This run uses the IHP SG13G2 PDK with a modified .lib file. The gates' delay, capacitance and power values were changed, so the results differ from those of the original IHP SG13G2. The other PDK files (.lef, .gds, wire RC) are unchanged.

==> src/rtl/hand_dealer.sv <==
// hand_dealer: deals counter-generated cards into alternating player/dealer slots and scores both hands
module hand_dealer #(
  parameter int unsigned CARD_MAX = 13,
  parameter int unsigned FACE_MIN = 10
) (
  input  logic        clock,
  input  logic        reset,
  input  logic        deal,
  input  logic        clear,
  output logic [3:0]  card_value,
  output logic [11:0] player_cards,
  output logic [11:0] dealer_cards,
  output logic [3:0]  player_score,
  output logic [3:0]  dealer_score,
  output logic [2:0]  next_slot,
  output logic        done
);
  typedef enum logic [2:0] {S_P1, S_D1, S_P2, S_D2, S_P3, S_D3, S_DONE} state_t;
  state_t state, stateNext;
  logic dealQ, load;
  logic [3:0] slots [6];
  function automatic logic [3:0] points(input logic [3:0] v);
    return v >= 4'(FACE_MIN) ? 4'd0 : v;
  endfunction
  function automatic logic [3:0] score(input logic [3:0] a, input logic [3:0] b, input logic [3:0] c);
    logic [4:0] s;
    s = 5'(points(a)) + 5'(points(b)) + 5'(points(c));
    s = s >= 5'd20 ? s - 5'd20 : s >= 5'd10 ? s - 5'd10 : s;
    return s[3:0];
  endfunction
  always_comb begin
    load = deal & ~dealQ & ~clear & (state != S_DONE);
    stateNext = clear ? S_P1 : load ? state_t'(state + 3'd1) : state;
  end
  always_ff @(posedge clock) begin
    if (reset) begin
      card_value <= 4'd1;
      dealQ <= 1'b0;
      state <= S_P1;
      slots <= '{default: 4'd0};
    end else begin
      card_value <= card_value == 4'(CARD_MAX) ? 4'd1 : card_value + 4'd1;
      dealQ <= deal;
      state <= stateNext;
      for (int i = 0; i < 6; i++)
        if (clear) slots[i] <= 4'd0;
        else if (load && state == state_t'(3'(i))) slots[i] <= card_value;
    end
  end
  // slot order follows the deal order P1,D1,P2,D2,P3,D3
  assign player_cards = {slots[4], slots[2], slots[0]};
  assign dealer_cards = {slots[5], slots[3], slots[1]};
  assign player_score = score(slots[0], slots[2], slots[4]);
  assign dealer_score = score(slots[1], slots[3], slots[5]);
  assign next_slot = state;
  assign done = state == S_DONE;
endmodule

==> config.mk <==
export PLATFORM = ihp-sg13g2
export DESIGN_NAME = hand_dealer
export DESIGN_NICKNAME = d
export VERILOG_FILES = /design/src/rtl/hand_dealer.sv
export SDC_FILE = /design/constraint.sdc
export NUM_CORES = 1
export LEC_CHECK = 0
export BUFFER_PORTS_ARGS = -buffer_cell sg13g2_buf_2
export CAP_MARGIN = 20
export CORE_UTILIZATION = 55
export CTS_CLUSTER_DIAMETER = 60
export DETAILED_ROUTE_END_ITERATION = 8
export LIB_FILES = /design/modified/sg13g2_stdcell_typ_1p20V_25C.lib
export PLACE_DENSITY = 0.91
export SETUP_SLACK_MARGIN = 0.5
export SLEW_MARGIN = 10
export SYNTH_ARGS = -nofsm -noshare
export SYNTH_HDL_FRONTEND = slang
export SYNTH_SLANG_ARGS = --single-unit
==> constraint.sdc <==
create_clock -name clock -period 1.2 [get_ports clock]
set_clock_uncertainty 0.1 [all_clocks]
set_input_delay 0.12 -clock clock [delete_from_list [all_inputs] [get_ports clock]]
set_output_delay 0.12 -clock clock [all_outputs]
set_load 0.005 [all_outputs]
==> ihp-sg13g2_excerpts/config.mk <==
# Some lines of ihp-sg13g2/config.mk
# A value set with ?= is a default, which the design's own settings replace.
export DONT_USE_CELLS += \
sg13g2_lgcp_1 \
sg13g2_sighold \
sg13g2_slgcp_1 \
sg13g2_dfrbp_2
export IO_PLACER_V ?= Metal2
export IO_PLACER_H ?= Metal3
export MIN_ROUTING_LAYER    ?= Metal2
export MAX_ROUTING_LAYER    ?= Metal5
==> ihp-sg13g2_excerpts/tech.lef <==
# Some lines of ihp-sg13g2/lef/sg13g2_tech.lef
LAYER Metal1
  TYPE ROUTING ;
  DIRECTION HORIZONTAL ;
  PITCH 0.42 ;
  WIDTH 0.16 ;
END Metal1
LAYER Metal2
  TYPE ROUTING ;
  DIRECTION VERTICAL ;
  PITCH 0.48 ;
  WIDTH 0.20 ;
END Metal2
LAYER Metal3
  TYPE ROUTING ;
  DIRECTION HORIZONTAL ;
  PITCH 0.42 ;
  WIDTH 0.20 ;
END Metal3
LAYER Metal4
  TYPE ROUTING ;
  DIRECTION VERTICAL ;
  PITCH 0.48 ;
  WIDTH 0.20 ;
END Metal4
LAYER Metal5
  TYPE ROUTING ;
  DIRECTION HORIZONTAL ;
  PITCH 0.42 ;
  WIDTH 0.20 ;
END Metal5
# Some lines of ihp-sg13g2/lef/sg13g2_stdcell.lef
SITE CoreSite
  CLASS CORE ;
  SIZE 0.48 BY 3.78 ;
END CoreSite
==> ihp-sg13g2_excerpts/setRC.tcl <==
# Some lines of ihp-sg13g2/setRC.tcl
# Resistance in kohm and capacitance in pF, per um of wire. Final timing uses extracted values instead.
set_layer_rc -layer Metal2 -resistance 2.53519E-03 -capacitance 1.69121E-04
set_layer_rc -layer Metal3 -resistance 1.54329E-03 -capacitance 1.82832E-04
set_layer_rc -layer Metal4 -resistance 6.31424E-04 -capacitance 1.66454E-04
set_layer_rc -layer Metal5 -resistance 6.84051E-04 -capacitance 8.57431E-05
set_wire_rc -signal -resistance 2.07259E-03 -capacitance 1.73072E-04
set_wire_rc -clock -resistance 2.48603E-03 -capacitance 1.44812E-04
==> ihp-sg13g2_excerpts/modified/cells.lib <==
/* modified .lib (not the original values) */
/* An excerpt, not the whole library; the values are the modified ones that the flow read. It holds,
   for a selection of cell families, the type with the most instances after synthesis of run 1. Some
   cells of the worst setup path after layout of run 1 are included. Some of that path's arcs have
   their delay table, with only the index points near the path's slews and loads. Of an arc's
   conditions, only those that set its delay on the path are kept. The other tables are samples, cut
   to their first index points. Everything else is left out. */
/* /design/modified/sg13g2_stdcell_typ_1p20V_25C.lib (modified) */
library (sg13g2_stdcell_typ_1p20V_25C) {
  delay_model : table_lookup;
  capacitive_load_unit (1,pf);
  leakage_power_unit : "1pW";
  time_unit : "1ns";
  voltage_unit : "1V";
  nom_voltage : 1.2;
  power_lut_template (POWER_7x7ds1) {
    variable_1 : input_transition_time;
    variable_2 : total_output_net_capacitance;
  }
  lu_table_template (TIMING_DELAY_7x7ds1) {
    variable_1 : input_net_transition;
    variable_2 : total_output_net_capacitance;
  }
  power_lut_template (passive_POWER_7x1ds1) {
    variable_1 : input_transition_time;
  }
  cell (sg13g2_a21oi_1) {
    area : 9.072;
    cell_leakage_power : 98.4502;
    pin (Y) {
      direction : "output";
      function : "!((A1*A2)+B1)";
      internal_power () {
        related_pin : "B1";
        rise_power (POWER_7x7ds1) {
          index_1 ("0.0186, 0.0966, 0.174");
          index_2 ("0.001, 0.0234, 0.039");
          values ( \
            "0.00306464, 0.00367611, 0.0036197", \
            "0.00298341, 0.00333601, 0.00340165", \
            "0.00319386, 0.0032314, 0.00331272" \
          );
        }
      }
    }
    pin (A1) {
      direction : "input";
      capacitance : 0.00316462;
    }
    pin (A2) {
      direction : "input";
      capacitance : 0.00320196;
    }
    pin (B1) {
      direction : "input";
      capacitance : 0.0030222;
    }
  }
  cell (sg13g2_a221oi_1) {
    area : 14.5152;
    pin (Y) {
      direction : "output";
      function : "!((A1*A2)+(B1*B2)+C1)";
      timing () {
        related_pin : "B1";
        timing_sense : negative_unate;
        timing_type : combinational;
        when : "(A1 * !A2 * B2 * !C1)";
        cell_rise (TIMING_DELAY_7x7ds1) {
          index_1 ("0.0186, 0.0966");
          index_2 ("0.001, 0.0234");
          values ( \
            "0.0629875, 0.195513", \
            "0.0805893, 0.215127" \
          );
        }
      }
    }
    pin (A1) {
      direction : "input";
      capacitance : 0.00311488;
    }
    pin (A2) {
      direction : "input";
      capacitance : 0.00315259;
    }
    pin (B1) {
      direction : "input";
      capacitance : 0.00307076;
    }
    pin (B2) {
      direction : "input";
      capacitance : 0.00317162;
    }
    pin (C1) {
      direction : "input";
      capacitance : 0.0029987;
    }
  }
  cell (sg13g2_and2_1) {
    area : 9.072;
    cell_leakage_power : 126.601;
    pin (X) {
      direction : "output";
      function : "(A*B)";
      timing () {
        related_pin : "A";
        timing_sense : positive_unate;
        timing_type : combinational;
        cell_rise (TIMING_DELAY_7x7ds1) {
          index_1 ("0.0186, 0.0966");
          index_2 ("0.001, 0.0234");
          values ( \
            "0.0656345, 0.133731", \
            "0.0975023, 0.166563" \
          );
        }
      }
    }
    pin (A) {
      direction : "input";
      capacitance : 0.00211032;
    }
    pin (B) {
      direction : "input";
      capacitance : 0.00210498;
    }
  }
  cell (sg13g2_buf_1) {
    area : 7.2576;
    cell_leakage_power : 150.031;
    pin (X) {
      direction : "output";
      function : "A";
      timing () {
        related_pin : "A";
        timing_sense : positive_unate;
        timing_type : combinational;
        cell_rise (TIMING_DELAY_7x7ds1) {
          index_1 ("0.0186, 0.0966, 0.174, 0.3294");
          index_2 ("0.001, 0.0234");
          values ( \
            "0.0467188, 0.108396", \
            "0.0779958, 0.140274", \
            "0.0975607, 0.160532", \
            "0.124934, 0.190542" \
          );
        }
      }
    }
    pin (A) {
      direction : "input";
      capacitance : 0.00181071;
    }
  }
  cell (sg13g2_dfrbpq_1) {
    area : 48.9888;
    cell_leakage_power : 433.939;
    pin (Q) {
      direction : "output";
      function : "IQ";
    }
    pin (CLK) {
      direction : "input";
      capacitance : 0.00312974;
      internal_power () {
        rise_power (passive_POWER_7x1ds1) {
          index_1 ("0.0186, 0.0966, 0.174");
          values ( \
            "0.020768, 0.0200417, 0.0200914" \
          );
        }
      }
    }
    pin (D) {
      direction : "input";
      capacitance : 0.00160417;
    }
    pin (RESET_B) {
      direction : "input";
      capacitance : 0.00574793;
    }
    ff (IQ,IQN) {
      clear : "RESET_B'";
      clocked_on : "CLK";
      next_state : "D";
    }
  }
  cell (sg13g2_dfrbpq_2) {
    area : 50.8032;
    pin (Q) {
      direction : "output";
      function : "IQ";
      timing () {
        related_pin : "CLK";
        timing_sense : non_unate;
        timing_type : rising_edge;
        cell_rise (TIMING_DELAY_7x7ds1) {
          index_1 ("0.0186, 0.0966, 0.174");
          index_2 ("0.001, 0.0468");
          values ( \
            "0.117235, 0.167471", \
            "0.14352, 0.193749", \
            "0.1615, 0.211719" \
          );
        }
      }
    }
    pin (CLK) {
      direction : "input";
      capacitance : 0.00314034;
    }
    pin (D) {
      direction : "input";
      capacitance : 0.00160831;
    }
    pin (RESET_B) {
      direction : "input";
      capacitance : 0.00579771;
    }
    ff (IQ,IQN) {
      clear : "RESET_B'";
      clocked_on : "CLK";
      next_state : "D";
    }
  }
  cell (sg13g2_inv_1) {
    area : 5.4432;
    cell_leakage_power : 57.9629;
    pin (Y) {
      direction : "output";
      function : "!(A)";
      timing () {
        related_pin : "A";
        timing_sense : negative_unate;
        timing_type : combinational;
        cell_rise (TIMING_DELAY_7x7ds1) {
          index_1 ("0.0186, 0.0966");
          index_2 ("0.001, 0.0234");
          values ( \
            "0.0187139, 0.0772562", \
            "0.0362484, 0.115915" \
          );
        }
      }
    }
    pin (A) {
      direction : "input";
      capacitance : 0.00326889;
    }
  }
  cell (sg13g2_mux2_1) {
    area : 18.144;
    cell_leakage_power : 216.778;
    pin (X) {
      direction : "output";
      function : "(!S*A0)+(S*A1)";
      timing () {
        related_pin : "A0";
        timing_sense : positive_unate;
        timing_type : combinational;
        cell_rise (TIMING_DELAY_7x7ds1) {
          index_1 ("0.0186, 0.0966");
          index_2 ("0.001, 0.0234");
          values ( \
            "0.0466575, 0.0883638", \
            "0.0676308, 0.109534" \
          );
        }
      }
    }
    pin (A0) {
      direction : "input";
      capacitance : 0.00241908;
    }
    pin (A1) {
      direction : "input";
      capacitance : 0.00250961;
    }
    pin (S) {
      direction : "input";
      capacitance : 0.00439377;
    }
  }
  cell (sg13g2_nand2_1) {
    area : 7.2576;
    cell_leakage_power : 64.184;
    pin (Y) {
      direction : "output";
      function : "!(A*B)";
    }
    pin (A) {
      direction : "input";
      capacitance : 0.0023376;
    }
    pin (B) {
      direction : "input";
      capacitance : 0.00241228;
    }
  }
  cell (sg13g2_nand3_1) {
    area : 9.072;
    pin (Y) {
      direction : "output";
      function : "!(A*B*C)";
      timing () {
        related_pin : "B";
        timing_sense : negative_unate;
        timing_type : combinational;
        cell_fall (TIMING_DELAY_7x7ds1) {
          index_1 ("0.0186, 0.0966");
          index_2 ("0.001, 0.0234");
          values ( \
            "0.0357209, 0.126391", \
            "0.0531316, 0.149454" \
          );
        }
      }
    }
    pin (A) {
      direction : "input";
      capacitance : 0.00233261;
    }
    pin (B) {
      direction : "input";
      capacitance : 0.00243769;
    }
    pin (C) {
      direction : "input";
      capacitance : 0.00241313;
    }
  }
  cell (sg13g2_nor2_1) {
    area : 7.2576;
    cell_leakage_power : 96.1913;
    pin (Y) {
      direction : "output";
      function : "!(A+B)";
    }
    pin (A) {
      direction : "input";
      capacitance : 0.00301027;
    }
    pin (B) {
      direction : "input";
      capacitance : 0.00288987;
    }
  }
  cell (sg13g2_nor2b_1) {
    area : 9.072;
    pin (Y) {
      direction : "output";
      function : "!(A+!B_N)";
      timing () {
        related_pin : "B_N";
        timing_sense : positive_unate;
        timing_type : combinational;
        cell_fall (TIMING_DELAY_7x7ds1) {
          index_1 ("0.0186, 0.0966, 0.174");
          index_2 ("0.001, 0.0234");
          values ( \
            "0.0565716, 0.108402", \
            "0.0886308, 0.141595", \
            "0.108532, 0.162438" \
          );
        }
      }
    }
    pin (A) {
      direction : "input";
      capacitance : 0.00289425;
    }
    pin (B_N) {
      direction : "input";
      capacitance : 0.00224327;
    }
  }
  cell (sg13g2_o21ai_1) {
    area : 9.072;
    cell_leakage_power : 120.308;
    pin (Y) {
      direction : "output";
      function : "!((A1+A2)*B1)";
      timing () {
        related_pin : "B1";
        timing_sense : negative_unate;
        timing_type : combinational;
        when : "(!A1 * A2)";
        cell_fall (TIMING_DELAY_7x7ds1) {
          index_1 ("0.0186, 0.0966, 0.174, 0.3294");
          index_2 ("0.001, 0.0234");
          values ( \
            "0.0250367, 0.102845", \
            "0.0420813, 0.135222", \
            "0.0511323, 0.1629", \
            "0.0627124, 0.205579" \
          );
        }
      }
    }
    pin (A1) {
      direction : "input";
      capacitance : 0.00384357;
    }
    pin (A2) {
      direction : "input";
      capacitance : 0.00380828;
    }
    pin (B1) {
      direction : "input";
      capacitance : 0.00365898;
    }
  }
  cell (sg13g2_or2_1) {
    area : 9.072;
    cell_leakage_power : 99.9586;
    pin (X) {
      direction : "output";
      function : "(A+B)";
      timing () {
        related_pin : "A";
        timing_sense : positive_unate;
        timing_type : combinational;
        cell_rise (TIMING_DELAY_7x7ds1) {
          index_1 ("0.0186, 0.0966, 0.174");
          index_2 ("0.001, 0.0234, 0.039");
          values ( \
            "0.0366384, 0.0795216, 0.107753", \
            "0.0607948, 0.104018, 0.132284", \
            "0.0763731, 0.120162, 0.148401" \
          );
        }
      }
    }
    pin (A) {
      direction : "input";
      capacitance : 0.0021725;
    }
    pin (B) {
      direction : "input";
      capacitance : 0.00202147;
    }
  }
  cell (sg13g2_tiehi) {
    area : 7.2576;
    cell_leakage_power : 79.5506;
    pin (L_HI) {
      direction : "output";
      function : "1";
    }
  }
  cell (sg13g2_xnor2_1) {
    area : 14.5152;
    cell_leakage_power : 157.761;
    pin (Y) {
      direction : "output";
      function : "!(A^B)";
      timing () {
        related_pin : "B";
        timing_sense : non_unate;
        timing_type : combinational;
        cell_rise (TIMING_DELAY_7x7ds1) {
          index_1 ("0.0186, 0.0966");
          index_2 ("0.001, 0.0234");
          values ( \
            "0.0339408, 0.129751", \
            "0.0543162, 0.155681" \
          );
        }
      }
      internal_power () {
        related_pin : "B";
        rise_power (POWER_7x7ds1) {
          index_1 ("0.0186, 0.0966");
          index_2 ("0.001, 0.0234, 0.039");
          values ( \
            "0.011932, 0.0118824, 0.0116117", \
            "0.0114262, 0.0116627, 0.0116052" \
          );
        }
      }
    }
    pin (A) {
      direction : "input";
      capacitance : 0.00668993;
    }
    pin (B) {
      direction : "input";
      capacitance : 0.00605509;
    }
  }
}
(results with the modified .lib)
# Word level (Yosys, flattened, before mapping)
# Index checks and enable logic that the tools add are counted.
# classes
mux,10
reduce_logical,9
eq_ne,8
bitwise,5
n_addsub,10
shifts,0
magnitude_cmp,10
n_div,0
multipliers,0
# op_table
operator,count
2-to-1 mux 4 bit,10
"greater-or-equal comparator 4 bit, second input constant",6
adder 4 x 4 -> 5 bit,2
adder 5 x 4 -> 5 bit,2
"greater-or-equal comparator 5 x 4 -> 1 bit, second input constant",2
"greater-or-equal comparator 5 bit, second input constant",2
"equality test 3 bit, second input constant",3
"subtractor 4 x 3 -> 4 bit, second input constant",2
"subtractor 4 bit, second input constant",2
"equality test 3 x 2 -> 1 bit, second input constant",2
logical AND 1 bit,6
"adder 4 x 1 -> 4 bit, second input constant",1
"equality test 4 bit, second input constant",1
OR reduction 2 bit,2
"adder 3 x 1 -> 3 bit, second input constant",1
bitwise AND 1 bit,3
"equality test 3 x 1 -> 1 bit, second input constant",1
logical NOT 3 bit,1
"inequality test 3 bit, second input constant",1
NOT 1 bit,2
# word_totals
word_cells,61
memories,0
latch_bits,0
mem_bits_ro,0
ramBits,0
reg_bits,32
output_inout_bits,40

# Longest topological paths before layout
# Gate-level depths: netlist of run 1.
# logic_depth
word_depth,7
mapped_depth,10

# Worst setup path before layout of run 1
# OpenSTA, ideal clock, no wires.
# synth_path
kind,register to output
from,register slots (netlist bit dealer_cards[6])
to,output dealer_score[1]
t_arrival_ns,0.902
path_buffers,0
path_slack_ns,0.078
stages_incl_launch_ff,9
cell_sequence,dfrbpq_1 nor2b_2 xor2_1 xnor2_1 xor2_1 xor2_1 o21ai_1 o21ai_1 o21ai_1
# synth_via
elab_chain_len,7
word_cells_on_any_way,10
classes_between,4 x add/sub; 3 x order compare; 3 x mux
# synth_rtl
element,line_no,rtl
from (decl),21,logic [3:0] slots [6];
"from (signal, indexed assignment)",47,else if (load && state == state_t'(3'(i))) slots[i] <= card_value;
greater-or-equal comparator 4 bit,23,return v >= 4'(FACE_MIN) ? 4'd0 : v;
2-to-1 mux 4 bit (*),23,
adder 4 x 4 -> 5 bit (*),27,s = 5'(points(a)) + 5'(points(b)) + 5'(points(c));
adder 5 x 4 -> 5 bit (*),27,
subtractor 4 bit / greater-or-equal comparator 5 x 4 -> 1 bit (equally long branches),28,s = s >= 5'd20 ? s - 5'd20 : s >= 5'd10 ? s - 5'd10 : s;
2-to-1 mux 4 bit,28,
2-to-1 mux 4 bit (*),28,
to (decl),14,"output logic [3:0] dealer_score,"
# Mark *: on every way between the ends. The rest lies on a longest branch, timed or not.

# Worst setup path after layout of run 1
# layout_path
from,register slots (netlist bit dealer_cards[2])
to,output dealer_score[1]
# The elaborated chain is that of the path after synthesis.

# Use of the excerpt's cells after synthesis of run 1
# synth_cells_by_type
cell_type,count,total_area_um2
nand2_1,39,283.0
a21oi_1,36,326.6
dfrbpq_1,32,1567.6
o21ai_1,29,263.1
nor2_1,23,166.9
xnor2_1,20,290.3
and2_1,11,99.8
inv_1,11,59.9
buf_1,9,65.3
nor2b_1,8,72.6
nand3_1,6,54.4
mux2_1,5,90.7
a221oi_1,3,43.5
or2_1,3,27.2
tiehi,1,7.3
types not in the excerpt (15),65,761.8
all cells,301,4180.2

# Slew, load and delay along the final worst setup path of run 1
# Loads are pin plus wire capacitance. Wire resistance can move a delay away from a plain table lookup.
# layout_path_start
kind,register to output
launch_clk_at_ns,0.1974
# layout_arcs
cell_type,arc,edges,input_wire_delay_ns,input_transition_ns,load_cap_pF,arc_delay_ns
dfrbpq_2,CLK->Q,rise->rise,0.0000,0.0379,0.0153,0.1393
nor2b_2,B_N->Y,rise->rise,0.0002,0.0309,0.0175,0.1278
xor2_1,B->X,rise->rise,0.0003,0.0853,0.0106,0.1132
xnor2_1,B->Y,rise->rise,0.0002,0.0816,0.0179,0.1258
buf_1,A->X,rise->rise,0.0002,0.1260,0.0066,0.1010
buf_1,A->X,rise->rise,0.0001,0.0369,0.0100,0.0789
nand3_1,B->Y,rise->fall,0.0002,0.0467,0.0106,0.0817
nor2b_1,B_N->Y,fall->fall,0.0002,0.0771,0.0042,0.0882
a221oi_1,B1->Y,fall->rise,0.0000,0.0272,0.0096,0.1159
o21ai_1,B1->Y,rise->fall,0.0002,0.1201,0.0083,0.0770
o21ai_1,B1->Y,fall->rise,0.0001,0.0603,0.0044,0.0428
buf_2,A->X,rise->rise,0.0000,0.0684,0.0072,0.0841
# layout_capture
t_arrival_ns,1.3751
t_required_ns,0.9800
path_slack_ns,-0.3951

(results with the modified .lib)
==> flow_metrics.env, run 1 <==
export IMPL_status="complete, but fails checks"
export IMPL_violations="setup timing"
export IMPL_cts_buffers=9
export IMPL_whs_ps=83.43
export IMPL_drv_fanout=0
export IMPL_tritoncts="done"
export IMPL_cp_slowest_cell="dfrbpq_2"
export IMPL_rsz0062_at_grt="true"
export IMPL_num_io_pins=44
export IMPL_end_kind="output port"
export IMPL_finalSetupTns_ps=-2024
export IMPL_io_buffers=43
export IMPL_dp_cells=392
export IMPL_die_h_um=122.2
export IMPL_hpwl_mm=6.726
export IMPL_grt_max_degree=9
export IMPL_tightest_slew_ps=279.0
export IMPL_firstDrtPassIters=4
export IMPL_htree_levels=3
export IMPL_power_leakage_nw=132.7
export IMPL_yosysTopAreaCell="dfrbpq_1"
export IMPL_min_path_type="input pin to flop"
export IMPL_clock_latency_ps=200
export IMPL_grt_pass1_vias=2716
export IMPL_ff_latch_area_sq_um=1617
export IMPL_overflow=0
export IMPL_syn_cell_area_sq_um=4180
export IMPL_drc=0
export IMPL_synthDominantCellAreaShare_pct=37.50
export IMPL_fmax_mhz=626.9
export IMPL_setup_slack_ps=-395.1
export IMPL_cp_start_kind="flop"
export IMPL_r2r_slack_ps=230
export IMPL_hold_viol_final=0
export IMPL_avgSynthCellArea_sq_um=13.89
export IMPL_wl_metal2_mm=7.478
export IMPL_required_ps=980
export IMPL_multiInputGateArea_sq_um=2754
export IMPL_post_route_period_util_pct=132.9
export IMPL_dp_slack_ps=-37.31
export IMPL_slew_violations=0
export IMPL_critical_path_class="flop to output port"
export IMPL_cts_buffer_depth=2
export IMPL_track_usage_pct=11.67
export IMPL_dieArea_sq_um=14930
export IMPL_synth_xor_xnor_area_share_pct=10.07
export IMPL_postPlaceCellArea_sq_um=4957
export IMPL_ir_drop_v=0.004941
export IMPL_yosys_top_cells_count="nand2_1 (39), a21oi_1 (36), dfrbpq_1 (32), o21ai_1 (29), nor2_1 (23)"
export IMPL_stdcell_area_sq_um=6519
export IMPL_synth_simple_area_share_pct=27.35
export IMPL_crit_family="simple AND/OR/NAND/NOR gates"
export IMPL_fillCellCount=190
export IMPL_crit_chain="nor2b_2 -> xor2_1 -> xnor2_1 -> buf_1 -> buf_1 -> nand3_1 -> nor2b_1 -> a221oi_1 -> o21ai_1 -> o21ai_1 -> buf_2"
export IMPL_via_count=3296
export IMPL_synth_top_flop_cell="dfrbpq_1"
export IMPL_drive_above_1_share_pct=41.09
export IMPL_setup_viol=6
export IMPL_yosysMostFrequentCell="nand2_1"
export IMPL_ys_seq_area_share_pct=37.50
export IMPL_netlist_instances=301
export IMPL_cts_sinks=32
export IMPL_cp_num_buf_inv=3
export IMPL_muxShareOfSynthArea_pct=2.648
export IMPL_drt_iter0_drc=306
export IMPL_arrival_ps=1380
export IMPL_clk_pin_slew_ps=40
export IMPL_slew_headroom_pct=88.87
export IMPL_yosysWarnings=1
export IMPL_maxCapViolCount=0
export IMPL_synth_seq_cells=32
export IMPL_areaGrowthSynthToFinish_pct=55.95
export IMPL_critPathMaxFanout=3
export IMPL_grt_pass1_wl_mm=19.00
export IMPL_synth_compound_area_share_pct=18.35
export IMPL_cts_root_buf="buf_4"
export IMPL_floorplan_initialDensity_pct=57.86
export IMPL_vias_per_cell=6.910
export IMPL_period_minus_slack_ps=1595
export IMPL_synthTopCellsByArea="dfrbpq_1 (38%), a21oi_1 (7.8%), xnor2_1 (6.9%)"
export IMPL_die_width_um=122.2
export IMPL_detail_route_antenna_nets=0
export IMPL_slowest_delay_ps=140
export IMPL_finalNonFillerCells=477
export IMPL_wl_metal4_mm=2.632
export IMPL_diodes=0
export IMPL_wire_per_inst_um=33.29
export IMPL_wirelength_mm=15.88
export IMPL_synth_comb_area_leader="simple AND/OR/NAND/NOR gates"
export IMPL_antenna_found_initial=0
export IMPL_routed_wl_metal3_mm=5.723
export IMPL_powerDensity_nw_per_um2=556.6
export IMPL_place_gp_congestion=0.5117
export IMPL_taps=0
export IMPL_row_count=22
export IMPL_final_nets=481
export IMPL_synth_distinct_cells=30
export IMPL_core_sq_um=7225
[path summary, 6_finish.rpt]
| path | startpoint | end | cells after the start |
|---|---|---|---|
| max | dealer_cards[2]$_SDFFE_PP0P_ | dealer_score[1] | 11 |
| min | reset | dealer_cards[8]$_SDFFE_PP0P_ | 3 |
| min reg2reg | player_cards[10]$_SDFFE_PP0P_ | player_cards[10]$_SDFFE_PP0P_ | 2 |
| max reg2reg | dealQ$_SDFF_PP0_ | dealer_cards[5]$_SDFFE_PP0P_ | 6 |
[area by class of cell]
class                           count  share of cell area [%]
Multi-Input combinational cell    246                   42.25
Clock buffer                       11                   2.227
Timing Repair Buffer              145                   26.05
Inverter                           11                   1.113
Sequential cell                    32                   24.80
Tie cell                           32                   3.562
[logic make-up (layout without fill, tap and decap cells)]
family	Yosys count	count (layout)
xor gates and xnor gates	29	29
and+or+nand+nor	132	132
AOI/OAI and AO/OA	79	79
other	1	32
muxes	6	6
DFF	32	32
buffers and inverters	22	167
[layer usage]
layer | share of wire [%] | global-route usage [%] | up-vias
Metal4 | 17 | 0.2560 | 10
Metal5 | 0.28 | 0 | -
Metal3 | 36 | 14.57 | 361
Metal1 | - | - | 1369
Metal2 | 47 | 34.27 | 1556
[worst min-delay path: cells and delay by family]
kind	cells	cell delay, ps
simple gates	1	130
buf+inv	1	70
compound gates	1	40
[stage by stage]
step / total power, mW / util, %
after floorplan: 2.852 / -
after global placement: 2.883 / 68.61
after detailed placement: 2.886 / 68.61
after CTS: 3.492 / 81.64
after global routing: 3.671 / 90.23
final: 3.629 / 90.23
[layout by cell type, fill, tap and decap left out, types with 18 or more instances in the layout]
cell and count:
nand2_2 20, xnor2_1 20, dfrbpq_2 27, buf_2 44, buf_8 33, o21ai_1 29
nand2_1 19, buf_1 67, a21oi_2 21, tiehi 32, a21oi_1 18
[where the power goes]
part	internal, mW	switching [mW]	total [mW]
combinational	0.115	0.102	0.217
sequential	2.75	0.0143	2.76
clock	0.339	0.309	0.647
total	3.20	0.425	3.63
[what timing repair did]
item	CTS	global route
gates resized for setup	73	74
hold endpoints to repair	4	0
pin swaps	39	37
endpoints found under the setup margin	46	62
hold buffers	3	0
setup buffers	50	21
[state kept, by name, summed over array words and instances, names as in the netlist]
name / cells
dealer_cards: 12
player_cards: 12
card_value: 4
next_slot: 3
dealQ: 1
Power figures use the tool's default switching activity.
==> run 2: changes to the inputs <==
CTS_BUF_LIST = sg13g2_buf_2   (was default)
(results with the modified .lib)
==> run 2 against run 1 <==
  * The flow still finishes with violations (setup timing)
  * Critical path depth fell by 2
  * Core utilization rose by 3.8 points
  * Design area rose by 4.2%
  * Sequential share of layout area fell by 0.93 points
  * Global-route usage barely moved
  * Worst setup slack got worse by 78 ps
  * Maximum frequency fell by 4.6%
  * Combinational power rose by 2%
  * Critical path type unchanged
  * Highest routed layer unchanged
==> flow_metrics.env, run 2 (synthesis results as in run 1) <==
export IMPL_r2r_slack_ps=190
export IMPL_rsz0062_at_grt="true"
export IMPL_via_count=3395
export IMPL_wire_per_inst_um=35.27
export IMPL_critical_path_class="flop to output port"
export IMPL_core_sq_um=7225
export IMPL_die_width_um=122.2
export IMPL_cts_buffer_depth=2
export IMPL_hpwl_mm=6.726
export IMPL_grt_max_degree=9
export IMPL_status="complete, but fails checks"
export IMPL_hold_viol_final=0
export IMPL_whs_path_depth=3
export IMPL_overflow=0
export IMPL_firstDrtPassIters=5
export IMPL_worstHoldStart="reset"
export IMPL_dp_slack_ps=-37.31
export IMPL_dieArea_sq_um=14930
export IMPL_r2r_end="dealer_cards[5]$_SDFFE_PP0P_"
export IMPL_drv_fanout=0
export IMPL_postPlaceCellArea_sq_um=4957
export IMPL_slowest_delay_ps=180
export IMPL_timing_rr_start="dealQ$_SDFF_PP0_"
export IMPL_required_ps=980
export IMPL_min_path_type="input pin to flop"
export IMPL_io_buffers=43
export IMPL_place_gp_congestion=0.5117
export IMPL_violations="setup timing"
export IMPL_slew_violations=0
export IMPL_powerDensity_nw_per_um2=513.5
export IMPL_cts_sinks=32
export IMPL_dp_cells=392
export IMPL_critPathMaxFanout=5
export IMPL_drc=0
export IMPL_clock_latency_ps=230
export IMPL_htree_levels=3
export IMPL_cp_start_kind="flop"
export IMPL_tightest_slew_ps=304.9
export IMPL_diodes=0
export IMPL_layout_commonest_cell="buf_1"
export IMPL_period_minus_slack_ps=1673
export IMPL_end_kind="output port"
export IMPL_post_route_period_util_pct=139.4
export IMPL_whs_endpoint="dealer_cards[8]$_SDFFE_PP0P_"
export IMPL_final_nets=497
export IMPL_wirelength_mm=17.39
export IMPL_crit_chain="nor2_2 -> and2_1 -> xor2_1 -> xnor2_1 -> xnor2_1 -> xor2_1 -> nand3_1 -> a21oi_1 -> buf_2"
export IMPL_setup_viol=6
export IMPL_grt_pass1_vias=2748
export IMPL_cts_root_buf="buf_2"
export IMPL_antenna_found_initial=0
export IMPL_floorplan_initialDensity_pct=57.86
export IMPL_slew_headroom_pct=87.84
export IMPL_arrival_ps=1450
export IMPL_vias_per_cell=6.886
export IMPL_detail_route_antenna_nets=0
export IMPL_row_count=22
export IMPL_setup_slack_ps=-472.7
export IMPL_taps=0
export IMPL_maxCapViolCount=0
export IMPL_cts_buffers=9
export IMPL_finalSetupTns_ps=-2457
export IMPL_fmax_mhz=597.8
export IMPL_cp_slowest_cell="xnor2_1"
export IMPL_clk_pin_slew_ps=70
export IMPL_num_io_pins=44
export IMPL_final_cell_mix="buf_1 (78), buf_8 (46), buf_2 (45)"
export IMPL_track_usage_pct=11.63
export IMPL_tritoncts="done"
export IMPL_finalNonFillerCells=493
export IMPL_drive_above_1_share_pct=41.58
export IMPL_rr_worst_depth=6
export IMPL_die_h_um=122.2
export IMPL_whs_ps=69.29
export IMPL_power_leakage_nw=132.7
export IMPL_grt_pass1_wl_mm=19.07
export IMPL_stdcell_area_sq_um=6795
export IMPL_ir_drop_v=0.006576
export IMPL_areaGrowthSynthToFinish_pct=62.54
export IMPL_drt_iter0_drc=467
## run 2: per-stage QoR
stage	power (mW)	util, %
2_1_floorplan	2.852	-
3_3_place_gp	2.883	68.61
3_5_place_dp	2.886	68.61
4_1_cts	3.362	83.43
5_1_grt	3.519	94.05
6_report	3.489	94.05
## run 2: critical path: cells and delay by family, from the launching register on
kind	cells	cell delay, ps
flip-flops	1	170
AO/OA/AOI/OAI	1	80
XOR/XNOR	4	630
AND/OR/NAND/NOR	3	270
buffers and inverters	1	80
## run 2: area by class of cell
type                    instances  area (sq um)
flip-flops and latches         32          1622
repair buffers                161          2007
clock buffers                  11         99.79
fillers                       129         430.0
inverters                      11         76.20
tie cells                      32         232.2
multi-input cells             246          2758
## run 2: what timing repair did
item | in CTS | in global routing
cloned | 0 | 0
hold buffers | 2 | 0
resized for setup | 90 | 79
endpoints found under the hold margin | 5 | 0
setup endpoints to repair | 51 | 68
setup buffers | 58 | 30
pin swaps | 37 | 36
## run 2: worst max path at each step
stage	depth (start not counted)	to	from	slack [ps]
CTS	10	dealer_score[2]	dealer_cards[6]$_SDFFE_PP0P_	-240
detailed placement	9	player_score[1]	player_cards[9]$_SDFFE_PP0P_	-40
finish	9	player_score[3]	player_cards[5]$_SDFFE_PP0P_	-470
global placement	9	dealer_score[1]	dealer_cards[6]$_SDFFE_PP0P_	30
floorplan	8	dealer_score[1]	dealer_cards[6]$_SDFFE_PP0P_	100
global route	9	player_score[3]	player_cards[5]$_SDFFE_PP0P_	-550
## run 2: where the power goes
part	internal [mW]	total (mW)	switching, mW
Combinational	0.113	0.222	0.109
Sequential	2.73	2.74	0.0125
Clock	0.208	0.523	0.315
Total	3.05	3.49	0.437
## run 2: metal layers
layer	track usage, %	up-vias	wire [um]
Metal5	0	-	53
Metal4	1.344	14	2921
Metal3	13.88	375	6346
Metal2	33.89	1608	8065
Metal1	-	1398	-
==> run 3: changes to the inputs <==
CORE_ASPECT_RATIO = 0.8   (was default)
(results with the modified .lib)
==> run 3 against run 2 <==
  * The run still ends with setup timing unresolved
  * Core utilization decreased by 0.063 points
  * Hold slack improved by 13 ps
  * Critical path depth rose by 2
  * Sequential share of layout area is 0.38 points lower
  * Critical endpoint is now dealer_score[1]
  * Highest routed layer unchanged
==> flow_metrics.env, run 3 (synthesis results as in run 1) <==
export IMPL_critical_path_class="flop to output port"
export IMPL_timing_rr_start="dealQ$_SDFF_PP0_"
export IMPL_setup_slack_ps=-496.0
export IMPL_crit_family="simple AND/OR/NAND/NOR gates"
export IMPL_maxCapViolCount=0
export IMPL_core_sq_um=7330
export IMPL_firstDrtPassIters=6
export IMPL_cts_buffer_depth=2
export IMPL_period_minus_slack_ps=1696
export IMPL_final_nets=514
export IMPL_fillCellCount=127
export IMPL_top_layer="Metal5"
export IMPL_rsz0062_at_grt="true"
export IMPL_powerDensity_nw_per_um2=515.9
export IMPL_hold_viol_final=0
export IMPL_drt_iter0_drc=454
export IMPL_grt_pass1_vias=2749
export IMPL_routed_wl_metal3_mm=6.821
export IMPL_cts_buffers=9
export IMPL_finalSetupTns_ps=-2723
export IMPL_crit_chain="nor2b_2 -> xor2_1 -> xnor2_1 -> buf_1 -> buf_2 -> nand3_1 -> nor2b_1 -> a221oi_1 -> o21ai_1 -> o21ai_1 -> buf_2"
export IMPL_wl_metal2_mm=7.653
export IMPL_end_kind="output port"
export IMPL_drc=0
export IMPL_wirelength_mm=18.39
export IMPL_setup_viol=7
export IMPL_postPlaceCellArea_sq_um=4991
export IMPL_final_cell_mix="buf_1 (89), buf_2 (49), buf_8 (43)"
export IMPL_wire_per_inst_um=36.06
export IMPL_die_h_um=113.0
export IMPL_dieArea_sq_um=14970
export IMPL_tightest_slew_ps=307.2
export IMPL_drv_fanout=0
export IMPL_hpwl_mm=6.721
export IMPL_cts_sinks=32
export IMPL_place_gp_congestion=0.5114
export IMPL_track_usage_pct=10.93
export IMPL_status="complete, but fails checks"
export IMPL_min_path_type="input pin to flop"
export IMPL_clock_latency_ps=250
export IMPL_cp_slowest_cell="dfrbpq_2"
export IMPL_drive_above_1_share_pct=38.63
export IMPL_multiInputGateArea_sq_um=2703
export IMPL_cts_root_buf="buf_2"
export IMPL_power_leakage_nw=138.3
export IMPL_clk_pin_slew_ps=80
export IMPL_antenna_found_initial=0
export IMPL_layout_commonest_cell="buf_1"
export IMPL_num_io_pins=44
export IMPL_vias_per_cell=7.263
export IMPL_tritoncts="done"
export IMPL_post_route_util_pct=93.99
export IMPL_ff_latch_area_sq_um=1618
export IMPL_slowest_delay_ps=160
export IMPL_startpoint="dealer_cards[2]$_SDFFE_PP0P_"
export IMPL_fmax_mhz=589.6
export IMPL_floorplan_initialDensity_pct=57.03
export IMPL_taps=0
export IMPL_stdcell_area_sq_um=6889
export IMPL_overflow=0
export IMPL_detail_route_antenna_nets=0
export IMPL_grt_pass1_wl_mm=18.12
export IMPL_grt_max_degree=9
export IMPL_ir_drop_v=0.01245
export IMPL_arrival_ps=1480
export IMPL_htree_levels=3
export IMPL_slew_headroom_pct=87.75
export IMPL_slew_violations=0
export IMPL_cp_num_buf_inv=3
export IMPL_post_route_period_util_pct=141.3
export IMPL_critPathMaxFanout=4
export IMPL_die_width_um=132.5
export IMPL_power_mw=3.554
export IMPL_via_count=3704
export IMPL_areaGrowthSynthToFinish_pct=64.80
export IMPL_worstHoldStart="clear"
export IMPL_cp_start_kind="flop"
export IMPL_violations="setup timing"
export IMPL_row_count=20
export IMPL_whs_ps=81.87
export IMPL_wl_metal4_mm=3.837
export IMPL_io_buffers=43
export IMPL_required_ps=980
export IMPL_diodes=0
-- run 3: changes by cell type in the layout (fill, tap and decap cells not counted), moves of 4 or more --
cell     change
a21oi_2      -5
buf_2        +4
buf_1       +11
a21oi_1      +5
-- run 3: tightest hold or removal path: cells and delay by family --
kind,cells,cell delay [ps]
buffers and inverters,1,60
AND/OR/NAND/NOR,2,220
-- run 3: metrics by stage --
step | worst slack (ps) | instances
detailed placement | -22.79 | 397
CTS | -245.1 | 453
floorplan | 95.35 | 332
finish | -496.0 | 510
global placement | 28.89 | 397
global route | -576.6 | 510
-- run 3: path summary, 6_finish.rpt --
check	end	slack (ps)	cells after the start
worst max register to register	dealer_cards[1]$_SDFFE_PP0P_	230	7
worst min register to register	player_cards[5]$_SDFFE_PP0P_	150	2
worst min-delay path	dealer_cards[6]$_SDFFE_PP0P_	80	3
worst max-delay path	dealer_score[1]	-500	11
-- run 3: final cells by class --
| type | count | area share, % |
|---|---|---|
| Tie cell | 32 | 3.371 |
| Clock buffer | 11 | 1.449 |
| Sequential cell | 32 | 23.49 |
| Inverter | 11 | 1.080 |
| Multi-Input combinational cell | 246 | 39.24 |
| Timing Repair Buffer | 178 | 31.37 |
-- run 3: metal layers --
layer	GRT usage [%]	vias to the layer above
Metal5	0.1686	-
Metal1	-	1434
Metal2	31.37	1738
Metal4	0.6847	13
Metal3	14.12	519
-- run 3: power by group --
group / total, mW / internal, mW / switching, mW
Combinational: 0.264 / 0.144 / 0.119
Sequential: 2.74 / 2.73 / 0.0104
Clock: 0.554 / 0.208 / 0.345
Total: 3.55 / 3.08 / 0.475
-- run 3: repair_timing --
item                                    in CTS  in global routing
setup buffers                               42                 55
endpoints found under the hold margin        4                  2
resized for setup                           92                 70
pin swaps                                   39                 33
endpoints found under the setup margin      56                 67
cloned                                       0                  0
hold buffers                                 3                  2
